===== config.mk =====
export PLATFORM = asap7
export DESIGN_NAME = rgb_frame_writer
export DESIGN_NICKNAME = d
export VERILOG_FILES = /design/src/rtl/rgb_frame_writer.sv
export SDC_FILE = /design/constraint.sdc
export NUM_CORES = 1
export LEC_CHECK = 0
export BUFFER_PORTS_ARGS = -buffer_cell BUFx2_ASAP7_75t_R
export CAP_MARGIN = 25
export CORE_AREA = 3 3 14.9 19.8
export CORNER = BC
export CTS_CLUSTER_DIAMETER = 10
export DETAILED_ROUTE_END_ITERATION = 8
export DIE_AREA = 0 0 17.9 22.8
export SYNTH_ARGS = -nofsm -noshare
export SYNTH_HDL_FRONTEND = slang
export SYNTH_SLANG_ARGS = --single-unit

===== constraint.sdc =====
# times in ps, capacitances in fF
create_clock -name i_Clock -period 250 [get_ports i_Clock]
set_input_delay 12.5 -clock i_Clock [delete_from_list [all_inputs] [get_ports i_Clock]]
set_output_delay 12.5 -clock i_Clock [all_outputs]
set_load 2 [all_outputs]

===== src/rtl/rgb_frame_writer.sv =====
// Packs an R,G,B byte stream from uart_rx into RGB444 pixels and writes them
// to the frame RAM with wrapping address, timeout resync, restart and RX LED.
module rgb_frame_writer #(
    parameter int FRAME_W       = 160,
    parameter int FRAME_H       = 120,
    parameter int ADDR_W        = 15,
    parameter int TIMEOUT_CLKS  = 52080,
    parameter int LED_HOLD_CLKS = 2500000
) (
    input  logic              i_Clock,
    input  logic              i_Reset,
    input  logic              i_Rx_DV,
    input  logic [7:0]        i_Rx_Byte,
    input  logic              i_Restart,
    output logic              o_Wr_En,
    output logic [ADDR_W-1:0] o_Wr_Addr,
    output logic [11:0]       o_Wr_Data,
    output logic              o_Frame_Done,
    output logic              o_Sync_Err,
    output logic              o_Busy,
    output logic              o_Rx_Led
);

    localparam int N     = FRAME_W * FRAME_H;
    localparam int TO_W  = (TIMEOUT_CLKS > 1) ? $clog2(TIMEOUT_CLKS) : 1;
    localparam int LED_W = $clog2(LED_HOLD_CLKS + 1);

    localparam logic [ADDR_W-1:0] LAST_ADDR = ADDR_W'(N - 1);
    localparam logic [TO_W-1:0]   TO_LAST   = TO_W'(TIMEOUT_CLKS - 1);
    localparam logic [LED_W-1:0]  LED_LOAD  = LED_W'(LED_HOLD_CLKS);

    typedef enum logic [1:0] {
        S_R,
        S_G,
        S_B
    } state_e;

    state_e            state_q;
    logic [3:0]        r_q;
    logic [3:0]        g_q;
    logic [ADDR_W-1:0] addr_q;
    logic [TO_W-1:0]   to_q;
    logic              wr_en_q;
    logic [ADDR_W-1:0] wr_addr_q;
    logic [11:0]       wr_data_q;
    logic              done_q;
    logic              err_q;
    logic [LED_W-1:0]  led_q;
    logic [LED_W-1:0]  led_d;
    logic              unused_lo;

    // Only the upper nibble of each colour survives RGB444 packing.
    assign unused_lo = ^i_Rx_Byte[3:0];

    always_ff @(posedge i_Clock or posedge i_Reset) begin
        if (i_Reset) begin
            state_q   <= S_R;
            r_q       <= '0;
            g_q       <= '0;
            addr_q    <= '0;
            to_q      <= '0;
            wr_en_q   <= 1'b0;
            wr_addr_q <= '0;
            wr_data_q <= '0;
            done_q    <= 1'b0;
            err_q     <= 1'b0;
        end else begin
            wr_en_q <= 1'b0;
            done_q  <= 1'b0;
            err_q   <= 1'b0;
            if (i_Restart) begin
                state_q <= S_R;
                addr_q  <= '0;
                to_q    <= '0;
            end else if (i_Rx_DV) begin
                to_q <= '0;
                unique case (state_q)
                    S_R: begin
                        r_q     <= i_Rx_Byte[7:4];
                        state_q <= S_G;
                    end
                    S_G: begin
                        g_q     <= i_Rx_Byte[7:4];
                        state_q <= S_B;
                    end
                    S_B: begin
                        wr_en_q   <= 1'b1;
                        wr_addr_q <= addr_q;
                        wr_data_q <= {r_q, g_q, i_Rx_Byte[7:4]};
                        done_q    <= (addr_q == LAST_ADDR);
                        addr_q    <= (addr_q == LAST_ADDR) ? '0
                                                           : addr_q + ADDR_W'(1);
                        state_q   <= S_R;
                    end
                    default: state_q <= S_R;
                endcase
            end else if (state_q != S_R) begin
                // Stalled mid-pixel: drop the partial pixel once idle too long.
                if (to_q == TO_LAST) begin
                    state_q <= S_R;
                    to_q    <= '0;
                    err_q   <= 1'b1;
                end else begin
                    to_q <= to_q + TO_W'(1);
                end
            end
        end
    end

    always_comb begin
        led_d = led_q;
        if (i_Rx_DV) begin
            led_d = LED_LOAD;
        end else if (led_q != '0) begin
            led_d = led_q - LED_W'(1);
        end
    end

    always_ff @(posedge i_Clock or posedge i_Reset) begin
        if (i_Reset) begin
            led_q <= '0;
        end else begin
            led_q <= led_d;
        end
    end

    assign o_Wr_En      = wr_en_q;
    assign o_Wr_Addr    = wr_addr_q;
    assign o_Wr_Data    = wr_data_q;
    assign o_Frame_Done = done_q;
    assign o_Sync_Err   = err_q;
    assign o_Busy       = (state_q != S_R);
    assign o_Rx_Led     = (led_q != '0);

endmodule

# After elaboration in Yosys (flattened, before gate mapping)
# Cells that the tools add are included.
[totals] register_bits=93 inputBits=12 output_inout_bits=32 word_cells=57
[op_classes] add_sub_neg=3 eq_ne=4 muxes=25 bitwise=1 reduce_logical=13
[op_table] cell="$mux 16" n=4
[op_table] cell="$mux 15" n=4
[op_table] cell="$mux 22" n=2
[op_table] cell="$reduce_bool 22->1" n=1
[op_table] cell="$sub 22x1->22 const B" n=1
[op_table] cell="$add 16x1->16 const B" n=1
[op_table] cell="$eq 16x16->1 const B" n=1
[op_table] cell="$add 15x1->15 const B" n=1
[op_table] cell="$eq 15x15->1 const B" n=1
[op_table] cell="$mux 1" n=10
[op_table] cell="$reduce_and 3->1" n=3
[op_table] cell="$mux 2" n=4
[op_table] cell="$reduce_bool 2->1" n=4
[op_table] cell="$reduce_bool 3->1" n=2
[op_table] cell="$pmux 2 s2" n=1
[op_table] cell="$reduce_and 2->1" n=2
[op_table] cell="$eq 2x1->1 const B" n=1
[op_table] cell="$eq 2x2->1 const B" n=1
[op_table] cell="$logic_not 2->1" n=1
[op_table] cell="$not 1->1" n=1

# Depth between registers and ports, before layout
# Gate-level depths: netlist of run 1.
[depth] depth_word=5 depth_mapped=6 depth_no_buf=6

# Worst setup path after synthesis of run 1
# No wires, ideal clock.
[synth_path] path_type="flip-flop to flip-flop" startpoint="register addr_q[2]" endpoint="register addr_q[13]" setup_time_ps=14.6 arrival_time_ps=205.8 t_required_ps=235.4 slack_ps=29.6 path_stages_with_launch=6 path_buffers=0 period_less_slack_ps=220.4 path_cell_list="DFFASRHQNx1 OR5x2 OR3x2 OR5x1 XOR2x2 AND2x4"
[synth_between] elab_chain_cells=5 word_cells_on_any_way=6 cone_classes="add/sub: 1; eq/ne: 1; mux: 4"
[synth_lines] item="from (decl)" line="41" text="logic [ADDR_W-1:0] addr_q;"
[synth_lines] item="from (signal assigned)" line="91" text="addr_q <= (addr_q == LAST_ADDR) ? '0"
[synth_lines] item="$add 15x1->15 or $eq 15x15->1 (tied branches)" line="92, 91"
[synth_lines] item="$mux 15 *" line="91"
[synth_lines] item="$mux 15 *" line="77" text="unique case (state_q)"
[synth_lines] item="$mux 15 *" line="75" text="end else if (i_Rx_DV) begin"
[synth_lines] item="$mux 15 *" line="71" text="if (i_Restart) begin"
# Every way passes the cells marked *; elsewhere a longest branch is shown, timed or not. The select of a mux whose other input is x is not followed.
# A chain may end at the register's enable or synchronous reset.

# Final worst setup path of run 1
[layout_path] startpoint="register led_q[9]" endpoint="register led_q[13]"
[layout_between] elab_chain_cells=3 word_cells_on_any_way=5 cone_classes="add/sub: 1; mux: 2; reduce/logical: 2"
[layout_lines] item="from (decl)" line="48" text="logic [LED_W-1:0] led_q;"
[layout_lines] item="from (signal assigned)" line="123" text="led_q <= led_d;"
[layout_lines] item="$sub 22x1->22" line="115" text="led_d = led_q - LED_W'(1);"
[layout_lines] item="$mux 22" line="114" text="end else if (led_q != '0) begin"
[layout_lines] item="$mux 22" line="112" text="if (i_Rx_DV) begin"
# Parallel ways exist; a longest one is shown, timed or not. The select of a mux whose other input is x is not followed.

==> results of run 1 <==
-- final cells by class --
cell class	count	area share (%)
Timing Repair Buffer	74	7.05
Sequential cell	93	43.5
Multi-Input combinational cell	274	35.1
Tap cell	122	4.39
Inverter	49	2.66
Tie cell	93	5.02
Clock buffer	10	1.42
Clock inverter	5	0.881
-- per-stage QoR --
stage | hold slack [ps] | setup WS, ps | std cells | instance area [um^2]
finish | 1.47 | 20.5 | 720 | 81.1
global route | 1.39 | 11.9 | 720 | 81.1
CTS | 0.0906 | 21.1 | 719 | 81.0
detailed placement | 31.5 | 23.8 | 684 | 77.7
global placement | 31.5 | 25.1 | 684 | 77.7
floorplan | 17.4 | 29.6 | 527 | 71.3
-- synthesized netlist by cell type --
| master | number | area [um^2] |
|---|---|---|
| OR2x2_ASAP7_75t_R | 8 | 0.700 |
| AOI21x1_ASAP7_75t_R | 6 | 0.700 |
| AND2x2_ASAP7_75t_R | 25 | 2.19 |
| OR4x2_ASAP7_75t_R | 3 | 0.350 |
| TIEHIx1_ASAP7_75t_R | 1 | 0.0437 |
| AO21x1_ASAP7_75t_R | 16 | 1.40 |
| OR3x1_ASAP7_75t_R | 11 | 0.962 |
| DFFASRHQNx1_ASAP7_75t_R | 93 | 35.3 |
| OAI21x1_ASAP7_75t_R | 10 | 1.17 |
| OR3x4_ASAP7_75t_R | 2 | 0.262 |
| OR5x2_ASAP7_75t_R | 1 | 0.131 |
| AND4x1_ASAP7_75t_R | 10 | 1.02 |
| AND2x4_ASAP7_75t_R | 1 | 0.146 |
| NOR3x1_ASAP7_75t_R | 1 | 0.160 |
| OR3x2_ASAP7_75t_R | 1 | 0.102 |
| NAND2x1_ASAP7_75t_R | 57 | 4.99 |
| AND3x1_ASAP7_75t_R | 19 | 1.66 |
| BUFx3_ASAP7_75t_R | 1 | 0.0875 |
| OA211x2_ASAP7_75t_R | 1 | 0.117 |
| AOI211x1_ASAP7_75t_R | 1 | 0.175 |
| NAND3x1_ASAP7_75t_R | 2 | 0.321 |
| OA21x2_ASAP7_75t_R | 43 | 4.39 |
| OR5x1_ASAP7_75t_R | 8 | 0.933 |
| XNOR2x2_ASAP7_75t_R | 9 | 1.44 |
| INVx1_ASAP7_75t_R | 49 | 2.14 |
| OR4x1_ASAP7_75t_R | 9 | 0.919 |
| XOR2x2_ASAP7_75t_R | 17 | 2.73 |
| NOR2x1_ASAP7_75t_R | 9 | 0.787 |
| BUFx6f_ASAP7_75t_R | 1 | 0.146 |
| AO211x2_ASAP7_75t_R | 1 | 0.233 |
| BUFx2_ASAP7_75t_R | 16 | 1.17 |
| OA31x2_ASAP7_75t_R | 1 | 0.219 |
| AND5x1_ASAP7_75t_R | 2 | 0.233 |
-- metal layers --
| layer | vias up | global-route usage, % | routed length, um |
|---|---|---|---|
| M1 | 1660 | - | - |
| M2 | 2394 | 7.49 | 458 |
| M3 | 128 | 7.72 | 650 |
| M4 | 31 | 0.734 | 47 |
| M5 | 0 | 1.44 | 43 |
| M6 | 0 | 0 | 0 |
| M7 | - | 0 | 0 |
-- cell families (layout without fill, tap and decap cells) --
logic type,after synthesis,in the layout,synth area share [%]
buffers and inverters,67,138,5.27
flip-flops,93,93,52.4
other,1,93,0.0650
AO/OA/AOI/OAI,79,79,12.5
XOR/XNOR,26,26,6.20
AND/OR/NAND/NOR,169,169,23.6
-- flip-flops by register name (all words and copies together) (netlist names) --
register      flops
addr_q           15
g_q               4
led_q            22
o_Frame_Done      1
o_Sync_Err        1
o_Wr_Addr        15
o_Wr_Data        12
o_Wr_En           1
r_q               4
state_q           2
to_q             16
-- worst max path at each step --
| stage | to | depth (start not counted) | slack (ps) | start |
|---|---|---|---|---|
| after floorplan | addr_q[13] | 5 | 30 | addr_q[2] |
| after global placement | led_q[13] | 5 | 25 | led_q[13] |
| after detailed placement | led_q[13] | 5 | 24 | led_q[13] |
| after CTS | o_Rx_Led | 4 | 21 | led_q[13] |
| after global routing | led_q[13] | 5 | 12 | led_q[13] |
| final | led_q[13] | 5 | 20 | led_q[9] |
-- worst max-delay path: stages, from the launching register on --
cell and delay (ps):
DFFASRHQNx1_ASAP7_75t_R 54, AND4x1_ASAP7_75t_R 32, AND4x1_ASAP7_75t_R 48, NOR2x1_ASAP7_75t_R 36
NAND2x1_ASAP7_75t_R 23, OA21x2_ASAP7_75t_R 20
-- report_power, final --
group,internal (uW),switching (uW),leakage [uW]
Combinational,188,184,0.0267
Sequential,532,40.7,0.0103
Clock,130,203,0.00132
Total,850,428,0.0383
==> run metrics, run 1 <==
run status=completed; total power divided by cell area=approximately 16,000 nW/um^2; RSZ-0062 raised after global routing=no; total area of multi-input combinational cells=between 20 and 30 um^2; setup slack of the worst register-to-register path=between 20 and 25 ps; total via count after detailed routing=around 4,200; WS Path Type=reg -> reg; quantity of gates resized following cts=0; number of placed I/O pins=44; TritonCTS clock tree=done; DR WL/cell=1.67 um; global-route wire length before repair=1970 um; Setup crit end kind=flip-flop; Reg2Reg Depth=5; GR Overflow Total=0; Slew @ Worst Pin=about 94 ps; number of endpoints failing setup at the final stage=0; clock input transition at the sequential cells of the worst setup and hold paths=22 ps; number of global-route vias before repair=a little over 4,000; Slew Viols, Final=0; Die Footprint=408 um^2; number of hold-slack violations in the final timing report=0; clock network latency to the later pin of the worst-skew pair=about 50 ps; # diodes=0; total design power=around 1300 uW; Total Routed Length=1200 um; layout overhead on the synthesized area=20.5%; starting density of the core=34.5%; post-layout net count=just over 600; synthesized instance count=between 400 and 500; post-route clock period utilization=91.8%; Overall Global Routing Usage=3.60%; length of the first detailed-routing pass in iterations=4; static leakage=0.0383 uW; pin count of the biggest net entering global routing=38; Final Critical Period=~230 ps; number of clock sinks=93; buffer count from post-CTS setup fixing=0; maximum root-to-sink buffer count=2; achievable frequency=about 4400 MHz; Die Ht=between 20 and 25 um; Layout fillers=between 900 and 1,000; drt drc=0; worst vdd ir=0.00390 V; width of the chip=approximately 18 um; relative max-transition margin=70.7%; startpoint class of the critical path=flip-flop; First DRT Iteration DRCs=100; flip-flop and latch count after synthesis=93; combined area of all synthesized cells=approximately 67 um^2; number of distinct standard cells referenced by the synthesized netlist=33; accumulated negative setup slack=0 ps; Antenna Nets Post-Route=0; required time worst endpoint=~290 ps; post-synthesis sequential area ratio=between 50% and 60%; Hold Crit Depth=4; share of final-layout standard cells stronger than drive strength 1=~34%; worst r2r src=led_q[9]; mean area per synthesized cell=between 0.15 and 0.2 um^2; last weighted congestion value of the routability-driven placer=0.525; utilization after layout=a little over two fifths; clock buffers created by TritonCTS=9; FF/Latch Area=between 30 and 40 um^2; number of max-cap violations=0; count of hold-fix buffers inserted at cts=20; min-delay worst type=in -> reg; clk root buf=BUFx4_ASAP7_75t_R; placed wire-length estimate=891 um; Core Footprint=a little under 200 um^2; Hold Startpoint=i_Restart; vias per cell=between 5 and 6; number of levels the H-tree was split into=3; data arrival time of the worst path=around 270 ps; end point of the most critical hold path=o_Frame_Done; count of input and output buffers=39; commonest cells after routing, fill and taps aside=DFFASRHQNx1_ASAP7_75t_R (93), TIEHIx1_ASAP7_75t_R (93), BUFx2_ASAP7_75t_R (60), NAND2x1_ASAP7_75t_R (57), INVx1_ASAP7_75t_R (48); largest clock skew in the final design=~5.3 ps; Reg2Reg Capture Point=led_q[13]; number of synthesis warnings=1; number of cell rows=61; largest driver fanout on the critical path=10
Note: power is estimated with default switching activity, not from simulation.
==> run 2: changes to the inputs <==
CORE_AREA = 3 3 17 17.2   (was 3 3 14.9 19.8)
CTS_BUF_LIST = BUFx8_ASAP7_75t_R BUFx16f_ASAP7_75t_R   (was default)
DIE_AREA = 0 0 20 20.2   (was 0 0 17.9 22.8)
==> run 2 against run 1 <==
Non-clock buffer count fell by 10. Via count fell by 1.1%. Combinational power fell by 2%. Flip-flop and latch count did not move.
==> run metrics, run 2 (same netlist as run 1, synthesis figures left out) <==
Reg with most FFs=led_q; number of max-cap violations=0 (unchanged); last weighted congestion value of the routability-driven placer=0.540 (+2.9%); First DRT Iteration DRCs=85 (-15%); vias per cell=6.03 (+3.0%); amount of wire on M4 after detailed routing=69 um (+47%); number of global-route vias before repair=3,894 (-3.8%); # diodes=0 (unchanged); accumulated negative setup slack=0 ps (unchanged); maximum root-to-sink buffer count=2 (unchanged); WL M2=503 um (+9.8%); worst vdd ir=0.00342 V (-12%); quantity of gates resized following cts=0 (unchanged); width of the chip=20 um (+12%); achievable frequency=4400 MHz (+1.1%); Hold Startpoint=i_Restart; share of final-layout standard cells stronger than drive strength 1=32.6% (-1.3 points); Die Footprint=404 um^2 (-1.0%); Final Critical Period=227 ps (-2.49 ps); global-route wire length before repair=1920 um (-2.4%); pre-CTS WS=24.9 ps (+1.12 ps); sum of M3 wire segment lengths after detailed routing=563 um (-13%); critical path cell sequence=AND3x1 > AND4x1 > NOR2x1 > NAND2x1 > OA21x2; DR WL/cell=1.70 um (+2.3%); GR Overflow Total=0 (unchanged); relative max-transition margin=66.6% (-4.2 points); Core Footprint=192 um^2 (-1.5%); WS Path Type=reg -> reg; final cell count without fillers=691 (-4.0%); Die Ht=20.2 um (-11%); placed wire-length estimate=872 um (-2.1%); Antenna Nets Post-Route=0 (unchanged); total via count after detailed routing=4,165 (-1.1%); startpoint class of the critical path=flip-flop; RSZ-0062 raised after global routing=no; flip-flop count of the largest register after layout=22 (unchanged); Slew Viols, Final=0 (unchanged); min-delay worst type=in -> reg; start point of the critical path=led_q[13]; post-route clock period utilization=90.8% (-0.99 points); clock input transition at the sequential cells of the worst setup and hold paths=14 ps (-8 ps); total design power=1340 uW (+4.9%); clk root buf=BUFx8_ASAP7_75t_R; TritonCTS clock tree=done; cell count after placement=663 (-3.1%); clock network latency to the later pin of the worst-skew pair=43 ps (-8 ps); number of hold-slack violations in the final timing report=0 (unchanged); buffer count from post-CTS setup fixing=0 (unchanged); length of the first detailed-routing pass in iterations=2 (-2); worst r2r src=led_q[13]; post-layout net count=596 (-1.7%); layout overhead on the synthesized area=19.0%; number of clock sinks=93 (unchanged); Setup crit end kind=flip-flop; clock buffers created by TritonCTS=9 (unchanged); count of input and output buffers=39 (unchanged); required time worst endpoint=280 ps (-5 ps); number of placed I/O pins=44 (unchanged); number of endpoints failing setup at the final stage=0 (unchanged); number of cell rows=51 (-16%); drt drc=0 (unchanged); static leakage=0.0381 uW (-0.30%); Total Routed Length=1180 um (-1.8%); largest registers=led_q (22), to_q (16); largest driver fanout on the critical path=10 (unchanged); highest cell delay on the worst timing path=53 ps (about the same); number of levels the H-tree was split into=3 (unchanged); Slew @ Worst Pin=107 ps (+13.4 ps); Overall Global Routing Usage=3.61% (+0.0077 points); starting density of the core=35.1% (+0.53 points); Worst path slowest cell=DFFASRHQNx1_ASAP7_75t_R; largest clock skew in the final design=2.89 ps (-2.37 ps); pin count of the biggest net entering global routing=42 (+11%); commonest cells after routing, fill and taps aside=DFFASRHQNx1_ASAP7_75t_R (93), TIEHIx1_ASAP7_75t_R (93), NAND2x1_ASAP7_75t_R (57), BUFx2_ASAP7_75t_R (51), INVx1_ASAP7_75t_R (50); run status=completed; total power divided by cell area=16,700 nW/um^2 (+6.2%); final critical-path setup slack=23.0 ps (+2.49 ps); data arrival time of the worst path=257 ps (-8 ps)
run 2: cell types whose count changed in the layout (fill, tap and decap cells not counted), moves of 2 or more:
cell,previous run,this run
BUFx8_ASAP7_75t_R,0,11
BUFx2_ASAP7_75t_R,60,51
BUFx4_ASAP7_75t_R,9,0
INVx1_ASAP7_75t_R,48,50
INVx5_ASAP7_75t_R,3,1
run 2: worst paths after layout:
path / end / slack (ps) / cells after the start
min in group asynchronous: to_q[2] / 9 / 4
hold / removal: addr_q[4] / 2 / 3
max in group asynchronous: addr_q[5] / 159 / 5
setup reg to reg: led_q[13] / 23 / 5
setup / recovery: led_q[13] / 23 / 5
hold reg to reg: o_Wr_Addr[14] / 48 / 2
run 2: where the power goes:
part	switching, uW	internal, uW
Combinational	181	184
Clock	192	207
Sequential	40.7	535
run 2: layout make-up:
cell class              count  area (um^2)
clock buffers              11         1.92
clock inverters             5        0.321
fillers                   945          112
inverters                  49         2.16
multi-input cells         274         28.4
flip-flops and latches     93         35.3
well taps                 102         2.97
tie cells                  93         4.07
repair buffers             64         4.91
run 2: timing repair:
| action | in CTS | in global routing |
|---|---|---|
| hold buffers | 11 | 1 |
| endpoints found under the setup margin | 0 | 0 |
| hold endpoints to repair | 46 | 1 |
run 2: worst max-delay path, delay by kind of cell, from the launching register on:
kind / cells / cell delay (ps)
simple gates: 4 / 140
flops: 1 / 53
compound gates: 1 / 20
run 2: routing by layer:
layer  GRT usage (%)  up-vias  share of wire [%]
M1                 -     1641                  -
M2              8.35     2350                 43
M3              6.78      139                 48
M4              1.27       35                5.9
M5              1.20        0                3.5
M6                 0        0                  0
M7                 0        -                  0
run 2: per-stage QoR:
stage / cell area, um^2 / hold slack, ps / util (%)
after CTS: 80.0 / 0.889 / 41.7
after global placement: 76.9 / 31.9 / 40.1
after floorplan: 71.3 / 17.4 / -
final: 80.0 / 1.57 / 41.7
after detailed placement: 76.9 / 32.1 / 40.1
after global routing: 80.0 / 1.93 / 41.7
==> run 3: changes to the inputs <==
CORE_AREA = 3 3 19.2 15.4   (was 3 3 17 17.2)
DIE_AREA = 0 0 22.2 18.4   (was 0 0 20 20.2)
TNS_END_PERCENT = 5   (was default)
clock period = 290 ps   (was 250 ps; I/O delays follow)
==> run 3 against run 2 <==
The flow now finishes with violations (slew limit). Core utilization decreased by 1.4 points. Flip-flop and latch count unchanged. Die area increased by 1.1%. Clock-buffer cell count decreased by 1. Clock skew increased by 0.59 ps. Non-clock buffer count decreased by 7. Sequential power decreased by 14%. Cell area decreased by 1.3%. Fmax decreased by 4.5%. Register-to-register slack improved by 29 ps. Sequential share of layout area increased by 0.56 points. Worst setup slack improved by 29 ps. Critical endpoint is now addr_q[13]. Largest power group unchanged. Highest routed layer unchanged.
==> run metrics, run 3 (same netlist as run 1, synthesis figures left out) <==
width of the chip=22.2 um (+11%); Slew Viols, Final=37 (+37); clock network latency to the later pin of the worst-skew pair=44 ps (about the same); critical path cell sequence=OR5x2 > OR3x2 > OR5x1 > XOR2x2 > AND2x4; violated checks=slew limit; Layout fillers=949 (+0.42%); Overall Global Routing Usage=3.70% (+0.092 points); required time worst endpoint=320 ps (+40 ps); # diodes=0 (unchanged); share of final-layout standard cells stronger than drive strength 1=32.0% (-0.64 points); number of placed I/O pins=44 (unchanged); Final Critical Period=238 ps (+10.8 ps); worst vdd ir=0.00494 V (+44%); achievable frequency=4200 MHz (-4.5%); cell class contributing the biggest share of worst-path delay=simple AND/OR/NAND/NOR gates; commonest cells after routing, fill and taps aside=DFFASRHQNx1_ASAP7_75t_R (93), TIEHIx1_ASAP7_75t_R (93), NAND2x1_ASAP7_75t_R (57), BUFx2_ASAP7_75t_R (51), INVx1_ASAP7_75t_R (49); largest registers=led_q (22), to_q (16); sum of M3 wire segment lengths after detailed routing=582 um (+3.4%); run status=finished, violations left; number of global-route vias before repair=3,894 (unchanged); Die Ht=18.4 um (-8.9%); TritonCTS clock tree=done; maximum root-to-sink buffer count=2 (unchanged); drt drc=0 (unchanged); highest cell delay on the worst timing path=61 ps (+8 ps); post-route clock period utilization=82.0% (-8.8 points); startpoint class of the critical path=flip-flop; number of max-cap violations=0 (unchanged); Slew @ Worst Pin=350 ps (+243 ps); flip-flop count of the largest register after layout=22 (unchanged); number of endpoints failing setup at the final stage=0 (unchanged); vias per cell=6.39 (+5.9%); static leakage=0.0373 uW (-2.3%); worst r2r src=addr_q[0]; total via count after detailed routing=4,291 (+3.0%); cell area after layout=79.0 um^2 (-1.3%); DR WL/cell=1.83 um (+7.3%); pin count of the biggest net entering global routing=94 (+120%); RSZ-0062 raised after global routing=no; number of levels the H-tree was split into=3 (unchanged); Buf/Inv on CP=0 (unchanged); starting density of the core=34.3% (-0.77 points); Reg2Reg Depth=5 (unchanged); setup slack of the worst register-to-register path=52 ps (+29 ps); WL M2=507 um (+0.80%); Total Routed Length=1230 um (+4.3%); clock buffers created by TritonCTS=9 (unchanged); number of cell rows=45 (-12%); amount of wire on M4 after detailed routing=105 um (+52%); clk root buf=BUFx8_ASAP7_75t_R; clock input transition at the sequential cells of the worst setup and hold paths=14 ps (about the same); final cell count without fillers=672 (-2.7%); count of input and output buffers=39 (unchanged); total area of multi-input combinational cells=28.4 um^2 (unchanged); Die Footprint=408 um^2 (+1.1%); min-delay worst type=in -> async; number of hold-slack violations in the final timing report=0 (unchanged); Reg with most FFs=led_q; global-route wire length before repair=1980 um (+3.1%); data arrival time of the worst path=268 ps (+10 ps); relative max-transition margin=-9.38% (-76 points); Reg2Reg Capture Point=addr_q[13]; WS Path Type=reg -> reg; largest clock skew in the final design=3.48 ps (+0.585 ps); Antenna Nets Post-Route=0 (unchanged); Core Footprint=196 um^2 (+2.3%); post-layout net count=589 (-1.2%); GR Overflow Total=0 (unchanged); total cell area at the placement stage=76.0 um^2 (-1.3%); last weighted congestion value of the routability-driven placer=0.538 (-0.43%); accumulated negative setup slack=0 ps (unchanged); FF/Latch Area=35.3 um^2 (unchanged); layout overhead on the synthesized area=17.5%; placed wire-length estimate=884 um (+1.3%); cell count after placement=644 (-2.9%); total design power=1150 uW (-14%); number of clock sinks=93 (unchanged); total power divided by cell area=14,600 nW/um^2 (-13%); First DRT Iteration DRCs=112 (+32%); length of the first detailed-routing pass in iterations=4 (+2); largest driver fanout on the critical path=7 (-3); Worst path slowest cell=DFFASRHQNx1_ASAP7_75t_R; Setup crit end kind=flip-flop
==> run 3: cell types whose count changed in the layout (fill, tap and decap cells not counted) <==
| cell | previous run | this run |
|---|---|---|
| BUFx8_ASAP7_75t_R | 11 | 10 |
| BUFx3_ASAP7_75t_R | 12 | 5 |
| INVx1_ASAP7_75t_R | 50 | 49 |
| INVx3_ASAP7_75t_R | 1 | 2 |
| INVx5_ASAP7_75t_R | 1 | 2 |
==> run 3: report_power, final <==
part / switching, uW / leakage [uW] / total (uW) / internal (uW)
Combinational: 157 / 0.0252 / 315 / 157
Sequential: 36.1 / 0.0103 / 498 / 462
Clock: 175 / 0.00183 / 341 / 167
==> run 3: area by class of cell <==
cell class	instances	area share (%)
flip-flops and latches	93	44.6
multi-input cells	274	36.0
repair buffers	57	5.44
tie cells	93	5.15
well taps	90	3.32
inverters	49	2.73
clock buffers	10	2.21
clock inverters	6	0.572
==> run 3: tightest hold or removal path, cell delays in order <==
cell and delay, ps:
BUFx2_ASAP7_75t_R 10, BUFx2_ASAP7_75t_R 13, INVx2_ASAP7_75t_R 5, BUFx6f_ASAP7_75t_R 21
==> run 3: what timing repair did <==
action,4_1_cts,5_1_grt
hold buffers,10,2
setup buffers,0,0
endpoints found under the hold margin,16,11
resized for setup,0,0
==> run 3: how the worst max path moves through the flow <==
| stage | from | end | slack (ps) | cells past startpoint |
|---|---|---|---|---|
| 2_1_floorplan | addr_q[2] | addr_q[13] | 70 | 5 |
| 3_3_place_gp | addr_q[0] | addr_q[13] | 56 | 5 |
| 3_5_place_dp | addr_q[0] | addr_q[13] | 55 | 5 |
| 4_1_cts | addr_q[0] | addr_q[13] | 53 | 5 |
| 5_1_grt | addr_q[0] | addr_q[13] | 49 | 5 |
| 6_report | addr_q[0] | addr_q[13] | 52 | 5 |
==> run 3: through the flow <==
step / worst slack (ps) / utilization (%) / hold WS, ps
final: 52.1 / 40.3 / 4.76
after global routing: 48.8 / 40.3 / 6.10
after CTS: 52.9 / 40.2 / 0.120
after detailed placement: 55.3 / 38.7 / 34.1
after global placement: 56.2 / 38.7 / 33.9
after floorplan: 69.6 / - / 19.4
==> run 3: metal layers <==
metal	vias up	share of wire, %	GRT usage, %
M7	-	0	0
M6	0	0	0
M5	0	2.7	1.21
M4	34	8.5	1.55
M3	179	47	6.75
M2	2451	41	8.61
M1	1627	-	-
